<file path="src/rtl/time_set_rx.sv">
// UART time-setting receiver: accepts "T" + YYYYMMDDhhmmss + CR frames at 8N1,
// range-checks the date/time and loads it into packed-BCD time fields.
module time_set_rx #(
  parameter int CLK_HZ = 50000000,
  parameter int BAUD   = 115200
) (
  input  logic       CLOCK_50,
  input  logic       rst_n,
  input  logic       uart_rx,
  output logic       load,
  output logic       err,
  output logic       busy,
  output logic [6:0] second,
  output logic [6:0] minute,
  output logic [5:0] hour,
  output logic [5:0] day,
  output logic [4:0] month,
  output logic [7:0] year_l,
  output logic [7:0] year_h
);

  localparam int DIV   = CLK_HZ / BAUD;
  localparam int CNT_W = $clog2(DIV + 1);
  localparam logic [CNT_W-1:0] HALF_LAST = CNT_W'(DIV / 2 - 1);
  localparam logic [CNT_W-1:0] BIT_LAST  = CNT_W'(DIV - 1);

  localparam logic [7:0] CHAR_T  = 8'h54;
  localparam logic [7:0] CHAR_CR = 8'h0D;

  // ---------------------------------------------------------------------------
  // Input synchronizer (idles high so reset does not look like a start bit)
  // ---------------------------------------------------------------------------
  logic sync1;
  logic rx_s;

  always_ff @(posedge CLOCK_50 or negedge rst_n) begin
    if (!rst_n) begin
      sync1 <= 1'b1;
      rx_s  <= 1'b1;
    end else begin
      sync1 <= uart_rx;
      rx_s  <= sync1;
    end
  end

  // ---------------------------------------------------------------------------
  // Byte receiver
  // ---------------------------------------------------------------------------
  typedef enum logic [1:0] {
    RX_IDLE,
    RX_START,
    RX_DATA,
    RX_STOP
  } rx_state_t;

  rx_state_t        rx_state;
  rx_state_t        rx_state_next;
  logic [CNT_W-1:0] rx_cnt;
  logic [CNT_W-1:0] rx_cnt_next;
  logic [2:0]       bit_idx;
  logic [2:0]       bit_idx_next;
  logic [7:0]       rx_shift;
  logic [7:0]       rx_shift_next;
  logic             byte_stb;
  logic             frame_err;

  always_ff @(posedge CLOCK_50 or negedge rst_n) begin
    if (!rst_n) begin
      rx_state <= RX_IDLE;
      rx_cnt   <= '0;
      bit_idx  <= '0;
      rx_shift <= '0;
    end else begin
      rx_state <= rx_state_next;
      rx_cnt   <= rx_cnt_next;
      bit_idx  <= bit_idx_next;
      rx_shift <= rx_shift_next;
    end
  end

  // byte_stb and frame_err are asserted in the cycle the stop bit is sampled
  always_comb begin
    rx_state_next = rx_state;
    rx_cnt_next   = rx_cnt + 1'b1;
    bit_idx_next  = bit_idx;
    rx_shift_next = rx_shift;
    byte_stb      = 1'b0;
    frame_err     = 1'b0;
    case (rx_state)
      RX_IDLE: begin
        rx_cnt_next = '0;
        if (!rx_s) rx_state_next = RX_START;
      end
      RX_START: begin
        if (rx_cnt == HALF_LAST) begin
          rx_cnt_next   = '0;
          bit_idx_next  = '0;
          rx_state_next = rx_s ? RX_IDLE : RX_DATA;
        end
      end
      RX_DATA: begin
        if (rx_cnt == BIT_LAST) begin
          rx_cnt_next   = '0;
          rx_shift_next = {rx_s, rx_shift[7:1]};
          if (bit_idx == 3'd7) rx_state_next = RX_STOP;
          else                 bit_idx_next  = bit_idx + 1'b1;
        end
      end
      RX_STOP: begin
        if (rx_cnt == BIT_LAST) begin
          rx_cnt_next   = '0;
          rx_state_next = RX_IDLE;
          if (rx_s) byte_stb  = 1'b1;
          else      frame_err = 1'b1;
        end
      end
      default: begin
        rx_state_next = RX_IDLE;
        rx_cnt_next   = '0;
      end
    endcase
  end

  // ---------------------------------------------------------------------------
  // Frame parser
  // ---------------------------------------------------------------------------
  typedef enum logic [1:0] {
    P_WAIT_T,
    P_DIGITS,
    P_WAIT_CR
  } p_state_t;

  p_state_t         p_state;
  p_state_t         p_state_next;
  logic [3:0]       idx;
  logic [3:0]       idx_next;
  logic [13:0][3:0] shadow;
  logic             shadow_we;
  logic             commit;
  logic             busy_next;
  logic             load_next;
  logic             err_next;

  logic is_t;
  logic is_cr;
  logic is_digit;

  assign is_t     = (rx_shift == CHAR_T);
  assign is_cr    = (rx_shift == CHAR_CR);
  assign is_digit = (rx_shift >= 8'h30) && (rx_shift <= 8'h39);

  function automatic logic [6:0] dec2(input logic [3:0] tens, input logic [3:0] ones);
    return (7'(tens) * 7'd10) + 7'(ones);
  endfunction

  logic [6:0] month_v;
  logic [6:0] day_v;
  logic [6:0] hour_v;
  logic [6:0] minute_v;
  logic [6:0] second_v;
  logic       nibbles_ok;
  logic       range_ok;

  assign month_v  = dec2(shadow[4],  shadow[5]);
  assign day_v    = dec2(shadow[6],  shadow[7]);
  assign hour_v   = dec2(shadow[8],  shadow[9]);
  assign minute_v = dec2(shadow[10], shadow[11]);
  assign second_v = dec2(shadow[12], shadow[13]);

  always_comb begin
    nibbles_ok = 1'b1;
    for (int i = 0; i < 14; i++) begin
      if (shadow[i] > 4'd9) nibbles_ok = 1'b0;
    end
  end

  assign range_ok = nibbles_ok
                 && (month_v >= 7'd1) && (month_v <= 7'd12)
                 && (day_v   >= 7'd1) && (day_v   <= 7'd31)
                 && (hour_v   <= 7'd23)
                 && (minute_v <= 7'd59)
                 && (second_v <= 7'd59);

  // A 'T' always restarts the frame; anything unexpected mid-frame aborts it
  always_comb begin
    p_state_next = p_state;
    idx_next     = idx;
    shadow_we    = 1'b0;
    commit       = 1'b0;
    busy_next    = busy;
    load_next    = 1'b0;
    err_next     = 1'b0;
    if (byte_stb && is_t) begin
      p_state_next = P_DIGITS;
      idx_next     = '0;
      busy_next    = 1'b1;
    end else if (byte_stb || frame_err) begin
      case (p_state)
        P_DIGITS: begin
          if (byte_stb && is_digit) begin
            shadow_we = 1'b1;
            idx_next  = idx + 1'b1;
            if (idx == 4'd13) p_state_next = P_WAIT_CR;
          end else begin
            p_state_next = P_WAIT_T;
            idx_next     = '0;
            busy_next    = 1'b0;
            err_next     = 1'b1;
          end
        end
        P_WAIT_CR: begin
          p_state_next = P_WAIT_T;
          idx_next     = '0;
          busy_next    = 1'b0;
          if (byte_stb && is_cr && range_ok) begin
            load_next = 1'b1;
            commit    = 1'b1;
          end else begin
            err_next = 1'b1;
          end
        end
        default: ;
      endcase
    end
  end

  always_ff @(posedge CLOCK_50 or negedge rst_n) begin
    if (!rst_n) begin
      p_state <= P_WAIT_T;
      idx     <= '0;
      shadow  <= '0;
      busy    <= 1'b0;
      load    <= 1'b0;
      err     <= 1'b0;
    end else begin
      p_state <= p_state_next;
      idx     <= idx_next;
      busy    <= busy_next;
      load    <= load_next;
      err     <= err_next;
      if (shadow_we) shadow[idx] <= rx_shift[3:0];
    end
  end

  // Time fields: only the committed, range-checked shadow ever reaches them
  always_ff @(posedge CLOCK_50 or negedge rst_n) begin
    if (!rst_n) begin
      year_h <= 8'h20;
      year_l <= 8'h00;
      month  <= 5'h01;
      day    <= 6'h01;
      hour   <= 6'h00;
      minute <= 7'h00;
      second <= 7'h00;
    end else if (commit) begin
      year_h <= {shadow[0], shadow[1]};
      year_l <= {shadow[2], shadow[3]};
      month  <= {shadow[4][0],   shadow[5]};
      day    <= {shadow[6][1:0], shadow[7]};
      hour   <= {shadow[8][1:0], shadow[9]};
      minute <= {shadow[10][2:0], shadow[11]};
      second <= {shadow[12][2:0], shadow[13]};
    end
  end

endmodule
</file>
<file path="config.mk">
export PLATFORM = ihp-sg13g2
export DESIGN_NAME = time_set_rx
export DESIGN_NICKNAME = d
export VERILOG_FILES = /design/src/rtl/time_set_rx.sv
export SDC_FILE = /design/constraint.sdc
export NUM_CORES = 1
export LEC_CHECK = 0
export BUFFER_PORTS_ARGS = -buffer_cell sg13g2_buf_4
export CORE_ASPECT_RATIO = 1.1
export CORE_MARGIN = 35
export CORE_UTILIZATION = 30
export CTS_CLUSTER_DIAMETER = 60
export DETAILED_ROUTE_END_ITERATION = 12
export SETUP_SLACK_MARGIN = 0.3
export SLEW_MARGIN = 0
export SYNTH_ARGS = -nofsm -noshare
export SYNTH_HDL_FRONTEND = slang
export SYNTH_SLANG_ARGS = --single-unit
</file>
<file path="constraint.sdc">
create_clock -name CLOCK_50 -period 3.4 [get_ports CLOCK_50]
set_clock_uncertainty 0.1 [all_clocks]
set_input_delay 0.51 -clock CLOCK_50 [delete_from_list [all_inputs] [get_ports CLOCK_50]]
set_output_delay 0.51 -clock CLOCK_50 [all_outputs]
set_load 0.05 [all_outputs]
</file>
==> flow_summary.yaml, run 1 <==
synth:
  synth_nets: 603
  syn_area_um2: 12100
  ys_seq_elements: 136
  synthCells: 600
  ys.flop_type: "dfrbpq_1"
  synthTopCellsByCount: "dfrbpq_1, mux2_1, o21ai_1, nand2_1, nor2_1"
  synth_most_common_cell: "dfrbpq_1"
  synth_warnings: 1
  yosysTopAreaCell: "dfrbpq_1"
  yosysTopAreaCellShare_pct: 54.9
  syn_avg_cell_area_um2: 20.2
  synth_cell_types: 35
  ys_seq_area_share_pct: 54.9
  ys_top_cells_by_area: "dfrbpq_1, mux2_1, o21ai_1, nand2_1, nor2_1"
placement:
  dpl.hpwl_mm: 16.8
  gp_congestion: 0.479
  portBuffers: 52
clock_network:
  post_cts_resized: 0
  hold_buffers: 0
  cts.sinks: 136
  cts_setup_buffers: 0
  cts-root-buf: "buf_8"
  cts_tree: "built"
  insertion_delay_ps: 370
  clk_pin_slew_ps: 30
  numCtsBuffers: 49
  h-tree-depth: 5
  cts.path.max_buffers: 3
sta:
  tightestPinTransition_ps: 428
  fmax_mhz: 446
  slew_headroom_pct: 82.9
  finalHoldViolCount: 0
  rsz0062_at_grt: "no"
  fin_crit_sh_pct: 66.0
  setup_tns_ps: 0
  drv_fanout: 1
  slew_violations: 0
  final-setup-viol-count: 0
  layout_min_cycle_time_ps: 2240
floorplan:
  die_y_um: 281
  placementRows: 55
  boundaryPins: 53
  die_w_um: 262
  start_util_pct: 30.5
  taps: 0
  coreArea_um2: 39800
  die_area_um2: 73600
route:
  antenna_left: 0
  firstDrtPassIters: 4
  num_vias: 4574
  wl_metal3_mm: 9.98
  drt-metal2-wl_mm: 11.9
  drt_wl_total_mm: 22.3
  wl_per_cell_um: 31.1
  drc: 0
  metal4_wirelength_um: 410
  avgViaCountPerCell: 6.39
  drtIter0Drc: 219
global_routing:
  grt_usage_pct: 4.02
  grt-ovfl-total: 0
  first_global_vias: 4817
  grt_pass1_wl_mm: 33.9
  grt_max_degree: 17
  antenna_found_initial: 0
job:
  max_cap_violations: 0
layout:
  utilization_pct: 35.8
  diodes: 0
  drive_gt1_share_pct: 16.2
  area_growth_pct: 17.5
  fin_nets: 713
status:
  violations: "max-fanout violations"
  status: "finished with violations"
setup_path:
  crit_type: "flop to flop"
  startpoint_type: "flop"
  cp-end-kind: "flop"
  required_ps: 3550
  crit_path_cell_trace: "buf_1 > nor2b_1 > nand3_1 > nor4_1 > nand4_1 > nor3_2 > nand3_1 > buf_1 > buf_1 > mux2_1"
  slowest_delay_ps: 260
  crit_path_top_delay_cell: "dfrbpq_1"
  arrival_ps: 2390
  cp_max_fo: 8
  cpMostUsedCell: "buf_1"
power_and_ir_drop:
  pwr_density_cell_nw_per_um2: 302
  p_leak_nw: 1700
  peakVddDrop_mv: 6.02
min_path:
  hold_class: "flop to flop"
## worst paths after layout
path                        startpoint         end  slack [ps]  cells after the start
hold reg to reg                  sync1        rx_s         100                      0
setup reg to reg           rx_shift[2]   year_h[0]        1160                     10
setup / recovery           rx_shift[2]   year_h[0]        1160                     10
min in group asynchronous        rst_n  shadow[24]         400                      2
max in group asynchronous        rst_n   shadow[1]        2190                      4
hold / removal                   sync1        rx_s         100                      0
## sequential cells by signal (all words and copies together), names as in the netlist, 2 cells and up
name      flops
month         5
minute        7
idx           4
second        7
rx_state      2
bit_idx       3
day           6
hour          6
year_h        8
shadow       56
p_state       2
rx_shift      8
year_l        8
rx_cnt        9
## routing by layer
| metal | track usage, % | part of all wire (%) |
|---|---|---|
| Metal5 | 0 | 0.054 |
| Metal2 | 9.59 | 53 |
| Metal3 | 6.71 | 45 |
| Metal4 | 0.0398 | 1.8 |
## power by group
part	total (mW)	internal [mW]	switching, mW
sequential	2.22	2.20	0.0173
clock	1.98	1.40	0.574
combinational	0.109	0.0415	0.0677
## stage by stage
step	hold WS [ps]	total power [mW]	setup WS, ps	instance area [µm²]	cells
3_3_place_gp	85.5	2.34	1170	12700	659
5_1_grt	105	4.42	895	14300	716
6_report	95.7	4.30	1160	14300	716
3_5_place_dp	84.2	2.34	1120	12700	659
2_1_floorplan	83.6	2.31	1740	12100	600
4_1_cts	97.2	4.33	1120	14300	716
## cell families after synthesis
logic type / Yosys count / synth area share (%)
XOR/XNOR: 12 / 1.43
flip-flops: 136 / 54.9
multiplexers: 113 / 16.9
AND/OR/NAND/NOR: 190 / 14.8
buffers and inverters: 75 / 6.02
AO/OA/AOI/OAI: 74 / 5.96
## critical path: cells and delay by family (launching register included)
kind / cells / cell delay, ps
AND/OR/NAND/NOR: 6 / 950
buffers and inverters: 3 / 630
flip-flops: 1 / 260
multiplexers: 1 / 180
## layout by cell type, fill, tap and decap left out, types with 11 or more instances in the layout
cell      count
dfrbpq_1    136
mux2_1      113
buf_1        58
buf_4        52
o21ai_1      40
buf_8        33
inv_1        32
nand2_1      31
nor2_1       31
a21oi_1      20
nand3_1      16
buf_16       16
nor2b_1      15
nand2b_1     15
nand4_1      13
or2_1        12
and2_1       11
## layout make-up
| class | instances | area, µm² |
|---|---|---|
| clock buffer | 49 | 1500 |
| clock inverter | 8 | 43.5 |
| fill | 2444 | 25600 |
| inverter | 24 | 131 |
| multi-input combinational | 389 | 4750 |
| sequential | 136 | 6660 |
| timing repair buffer | 110 | 1180 |
Power figures use the tool's default switching activity.
==> run 2, diff against run 1 <==
Clock period 3.4 ns to 1.8 ns, I/O delays scaled along.
==> run 2 against run 1 <==
Compared with the run above: the run still ends with max-fanout violations unresolved; fmax increased by 26%; sequential power up 88%; first-iteration DRC count is 12% higher; via count grew 7.3%; sequential cell count stayed put; routed wire length rose by 7.2%; global-route usage increased by 0.26 points; clock power rose by 88%; critical path type unchanged; largest cell class unchanged; largest power group unchanged.
==> flow_summary.yaml, run 2 (same netlist as run 1, synthesis figures left out) <==
status:
  status: "finished with violations"
  violations: "max-fanout violations"
global_routing:
  first_global_vias: 5111
  antenna_found_initial: 0
  grt-ovfl-total: 0
  grt_usage_pct: 4.28
  grt_pass1_wl_mm: 36.2
  grt_max_degree: 17
min_path:
  hold_class: "flop to flop"
  hold_path_end: "rx_s"
  hold_path.startpoint: "sync1"
  holdPathStages: 0
floorplan:
  die_area_um2: 73600
  start_util_pct: 30.5
  die_y_um: 281
  die_w_um: 262
  placementRows: 55
  taps: 0
  coreArea_um2: 39800
  boundaryPins: 53
sta:
  rsz0062_at_grt: "yes"
  finalHoldViolCount: 0
  fin_crit_sh_pct: 98.6
  slew_headroom_pct: 88.5
  fmax_mhz: 564
  slew_violations: 0
  hold_ws_ps: 94.7
  final-setup-viol-count: 0
  drv_fanout: 1
  tightestPinTransition_ps: 288
  layout_min_cycle_time_ps: 1770
job:
  max_cap_violations: 0
route:
  wl_per_cell_um: 30.0
  avgViaCountPerCell: 6.17
  antenna_left: 0
  drc: 0
  firstDrtPassIters: 4
  drtIter0Drc: 246
  num_vias: 4907
  drt_wl_total_mm: 23.9
layout:
  postLayoutCellArea_um2: 15500
  fin_nets: 792
  layout_commonest_cell: "dfrbpq_1"
  drive_gt1_share_pct: 24.2
  largest_reg_flops: 56
  area_growth_pct: 27.5
  seq_area_um2: 6680
  mostFrequentLayoutCells: "dfrbpq_1, mux2_1, buf_1"
  diodes: 0
  stdcell_count: 795
  regMostFlops: "shadow"
  multi_input_area_um2: 4830
  largestRegisters: "shadow x56, rx_cnt x9"
  utilization_pct: 38.9
  num-fill-cells: 2428
setup_path:
  crit_type: "flop to flop"
  startpoint_type: "flop"
  cp_max_fo: 4
  reg2reg_to: "shadow[26]"
  arrival_ps: 1920
  required_ps: 1950
  ff2ff_path_depth: 11
  cp-end-kind: "flop"
  r2r_start: "rx_cnt[4]"
  r2r_setup_slack_ps: 30
clock_network:
  clk_pin_slew_ps: 30
  h-tree-depth: 5
  cts-root-buf: "buf_8"
  cts.sinks: 136
  cts_tree: "built"
  numCtsBuffers: 49
  cts.path.max_buffers: 3
  insertion_delay_ps: 370
placement:
  gp_congestion: 0.481
  portBuffers: 52
  dpl.hpwl_mm: 17.4
  place_area_um2: 13100
  dp_cells: 695
power_and_ir_drop:
  peakVddDrop_mv: 5.67
  p_leak_nw: 1640
  pwr_density_cell_nw_per_um2: 527
-- run 2: repair_timing --
action | in CTS | in global routing
setup buffers | 21 | 21
setup endpoints to repair | 110 | 121
endpoints found under the hold margin | 1 | 0
pin swaps | 15 | 25
gates resized for setup | 38 | 43
hold buffers | 1 | 0
-- run 2: metal layers --
layer	share of wire, %	vias up	wire, µm	global-route usage (%)
Metal2	54	2246	12900	10.6
Metal1	-	2568	-	-
Metal5	0	-	0	0
Metal4	3.4	0	803	0.102
Metal3	43	93	10100	6.80
-- run 2: critical path, cell delays in order, from the launching register on --
cell and delay [ps]:
dfrbpq_2 190, nor2b_2 120, and4_1 180, and2_2 140, buf_8 80, nand4_1 150, buf_1 120, buf_2 80
nor2_2 100, nand3_1 120, buf_2 130, mux2_1 150
-- run 2: worst max path at each step --
stage	depth (start not counted)	slack [ps]	end	startpoint
global route	11	-90	minute[4]	shadow[25]
finish	11	30	shadow[26]	rx_cnt[4]
detailed placement	10	-50	year_l[4]	shadow[18]
CTS	10	9	minute[4]	rx_cnt[1]
global placement	10	-120	year_l[4]	shadow[18]
floorplan	11	140	day[1]	shadow[23]
-- run 2: final cells by class --
class                   instances  share of cell area (%)
clock buffers                  49                    9.72
multi-input cells             389                    31.2
repair buffers                189                    14.7
clock inverters                 8                   0.281
flip-flops and latches        136                    43.2
inverters                      24                   0.856
-- run 2: per-stage QoR --
step / setup TNS (ps) / setup WS [ps] / total power, mW
3_3_place_gp: -4150 / -119 / 4.44
2_1_floorplan: 0 / 143 / 4.37
6_report: 0 / 25.7 / 8.16
3_5_place_dp: -860 / -48.9 / 4.44
4_1_cts: 0 / 9.02 / 8.19
5_1_grt: -3110 / -89.7 / 8.38
-- run 2: power breakdown --
group / switching [mW] / internal [mW]
Sequential: 0.0194 / 4.15
Combinational: 0.156 / 0.0973
Clock: 1.08 / 2.64
==> run 3, diff against run 2 <==
Settings changed: ABC_AREA set to 1, REMOVE_ABC_BUFFERS set to 1.
==> run 3 against run 2 <==
Compared with the run above: the flow still finishes with violations (max-fanout violations); cell count is 37% higher; utilization increased by 0.93 points; register-to-register slack lost 30 ps; combinational power rose by 17%; design area is 9.8% higher.
==> flow_summary.yaml, run 3 <==
status:
  status: "finished with violations"
  violations: "max-fanout violations"
layout:
  largestRegisters: "shadow x56, rx_cnt x9"
  area_growth_pct: 30.5
  diodes: 0
  layout_commonest_cell: "nand2_1"
  stdcell_count: 1092
  mostFrequentLayoutCells: "nand2_1, dfrbpq_1, buf_1"
  drive_gt1_share_pct: 28.8
  fin_nets: 1089
  regMostFlops: "shadow"
  largest_reg_flops: 56
  postLayoutCellArea_um2: 17000
global_routing:
  grt_pass1_wl_mm: 41.3
  grt_max_degree: 17
  grt_usage_pct: 4.49
  first_global_vias: 6275
  antenna_found_initial: 0
  grt-ovfl-total: 0
synth:
  syn_avg_cell_area_um2: 15.1
  ys_seq_elements: 136
  synth_warnings: 1
  yosysTopAreaCellShare_pct: 51.1
  ys.flop_type: "dfrbpq_1"
  synth_cell_types: 32
  ys_seq_area_share_pct: 51.1
  synth_most_common_cell: "nand2_1"
  syn_area_um2: 13000
  synthCells: 863
  synthTopCellsByCount: "nand2_1, dfrbpq_1, o21ai_1, inv_1, nor2_1"
  yosysTopAreaCell: "dfrbpq_1"
  ys_top_cells_by_area: "dfrbpq_1, nand2_1, o21ai_1, nand4_1, nor2_1"
clock_network:
  cts.sinks: 136
  cts-root-buf: "buf_8"
  h-tree-depth: 5
  numCtsBuffers: 49
  insertion_delay_ps: 380
  clk_pin_slew_ps: 30
  cts.path.max_buffers: 3
  cts_tree: "built"
power_and_ir_drop:
  p_leak_nw: 1730
  design_power_total_mw: 8.26
  pwr_density_cell_nw_per_um2: 486
  peakVddDrop_mv: 16.5
route:
  drt_wl_total_mm: 26.9
  antenna_left: 0
  avgViaCountPerCell: 5.86
  drtIter0Drc: 363
  drc: 0
  firstDrtPassIters: 5
  wl_per_cell_um: 24.6
  num_vias: 6398
floorplan:
  coreArea_um2: 42700
  placementRows: 57
  die_area_um2: 77500
  start_util_pct: 30.5
  die_w_um: 269
  boundaryPins: 53
  taps: 0
  die_y_um: 289
sta:
  rsz0062_at_grt: "yes"
  drv_fanout: 1
  slew_headroom_pct: 86.7
  slew_violations: 0
  layout_min_cycle_time_ps: 1800
  setup_tns_ps: 0
  fmax_mhz: 556
  tightestPinTransition_ps: 333
  finalHoldViolCount: 0
  final-setup-viol-count: 0
  fin_crit_sh_pct: 100
setup_path:
  arrival_ps: 1960
  slowest_delay_ps: 220
  crit_type: "flop to flop"
  r2r_setup_slack_ps: 0.2
  cp_max_fo: 5
  required_ps: 1960
  cp-end-kind: "flop"
  r2r_start: "rx_cnt[6]"
  startpoint_type: "flop"
  crit_path_top_delay_cell: "dfrbpq_1"
  ff2ff_path_depth: 18
  crit_path_cell_trace: "inv_1 > nand2_1 > nor2_2 > nand2_2 > nor2_2 > nand2_1 > nor2_1 > nand3_1 > nor2b_1 > nand3_1 > nor2b_2 > nand3_1 > buf_4 > buf_16 > buf_8 > buf_16 > nand2_2 > nand2_2"
  reg2reg_to: "hour[1]"
placement:
  portBuffers: 52
  dpl.hpwl_mm: 19.2
  place_area_um2: 14000
  dp_cells: 970
  gp_congestion: 0.481
min_path:
  hold_class: "input port to asynchronous set/reset pin"
job:
  max_cap_violations: 0
## run 3: cell count changes in the layout (fill, tap and decap cells not counted), moves of 13 or more
cell and change:
inv_1 +37, nor2_2 +13, mux2_1 -112, nand2_2 +95, xnor2_1 +16, buf_1 +21
nor2_1 +24, nand2_1 +159, o21ai_1 +44, nand4_1 +41
## run 3: cell families after synthesis
group	Yosys count	share of synthesized area [%]
AND/OR/NAND/NOR	479	30.6
AO/OA/AOI/OAI	107	7.54
XOR/XNOR	25	2.79
flip-flops	136	51.1
buffers and inverters	116	7.90
## run 3: worst max-delay path: cells and delay by family, from the launching register on
| family | cells | cell delay, ps |
|---|---|---|
| AND/OR/NAND/NOR | 13 | 890 |
| buffers and inverters | 5 | 490 |
| flip-flops | 1 | 220 |
## run 3: power by group
group | total (mW) | internal [mW] | switching [mW]
combinational | 0.297 | 0.0998 | 0.197
clock | 3.76 | 2.65 | 1.11
sequential | 4.21 | 4.18 | 0.0240
total | 8.26 | 6.93 | 1.33
## run 3: through the flow
stage / worst slack [ps] / hold WS [ps] / util, %
6_report: 0.185 / 35.4 / 39.8
5_1_grt: -112 / 41.8 / 39.8
4_1_cts: 72.1 / 23.4 / 38.3
3_5_place_dp: 3.87 / 84.2 / 32.8
3_3_place_gp: 27.6 / 83.7 / 32.8
2_1_floorplan: -1880 / 83.6 / -
## run 3: layout make-up
type	count	area, µm²
multi-input cells	611	5650
repair buffers	217	2690
flip-flops and latches	136	6700
fillers	2652	25700
inverters	71	414
clock buffers	49	1500
clock inverters	8	43.5
## run 3: how the worst max path moves through the flow
stage                      to  cells after the start  slack (ps)   startpoint
detailed placement  second[6]                     12           4   shadow[25]
floorplan              day[0]                     14       -1880  rx_shift[1]
global route        second[0]                     13        -110   shadow[33]
global placement    minute[6]                     11          30   shadow[25]
finish                hour[1]                     18         0.2    rx_cnt[6]
CTS                    day[1]                     14          70   shadow[24]
## run 3: routing by layer
metal / GRT usage (%) / wire length (µm) / share of wire, %
Metal5: 0 / 0 / 0
Metal4: 0.0593 / 663 / 2.5
Metal3: 7.41 / 12000 / 44
Metal2: 10.8 / 14300 / 53
## run 3: what timing repair did
action	4_1_cts	5_1_grt
hold endpoints to repair	1	0
hold buffers	1	0
pin swaps	24	41
gates resized for setup	85	81
setup endpoints to repair	110	115
setup buffers	37	27
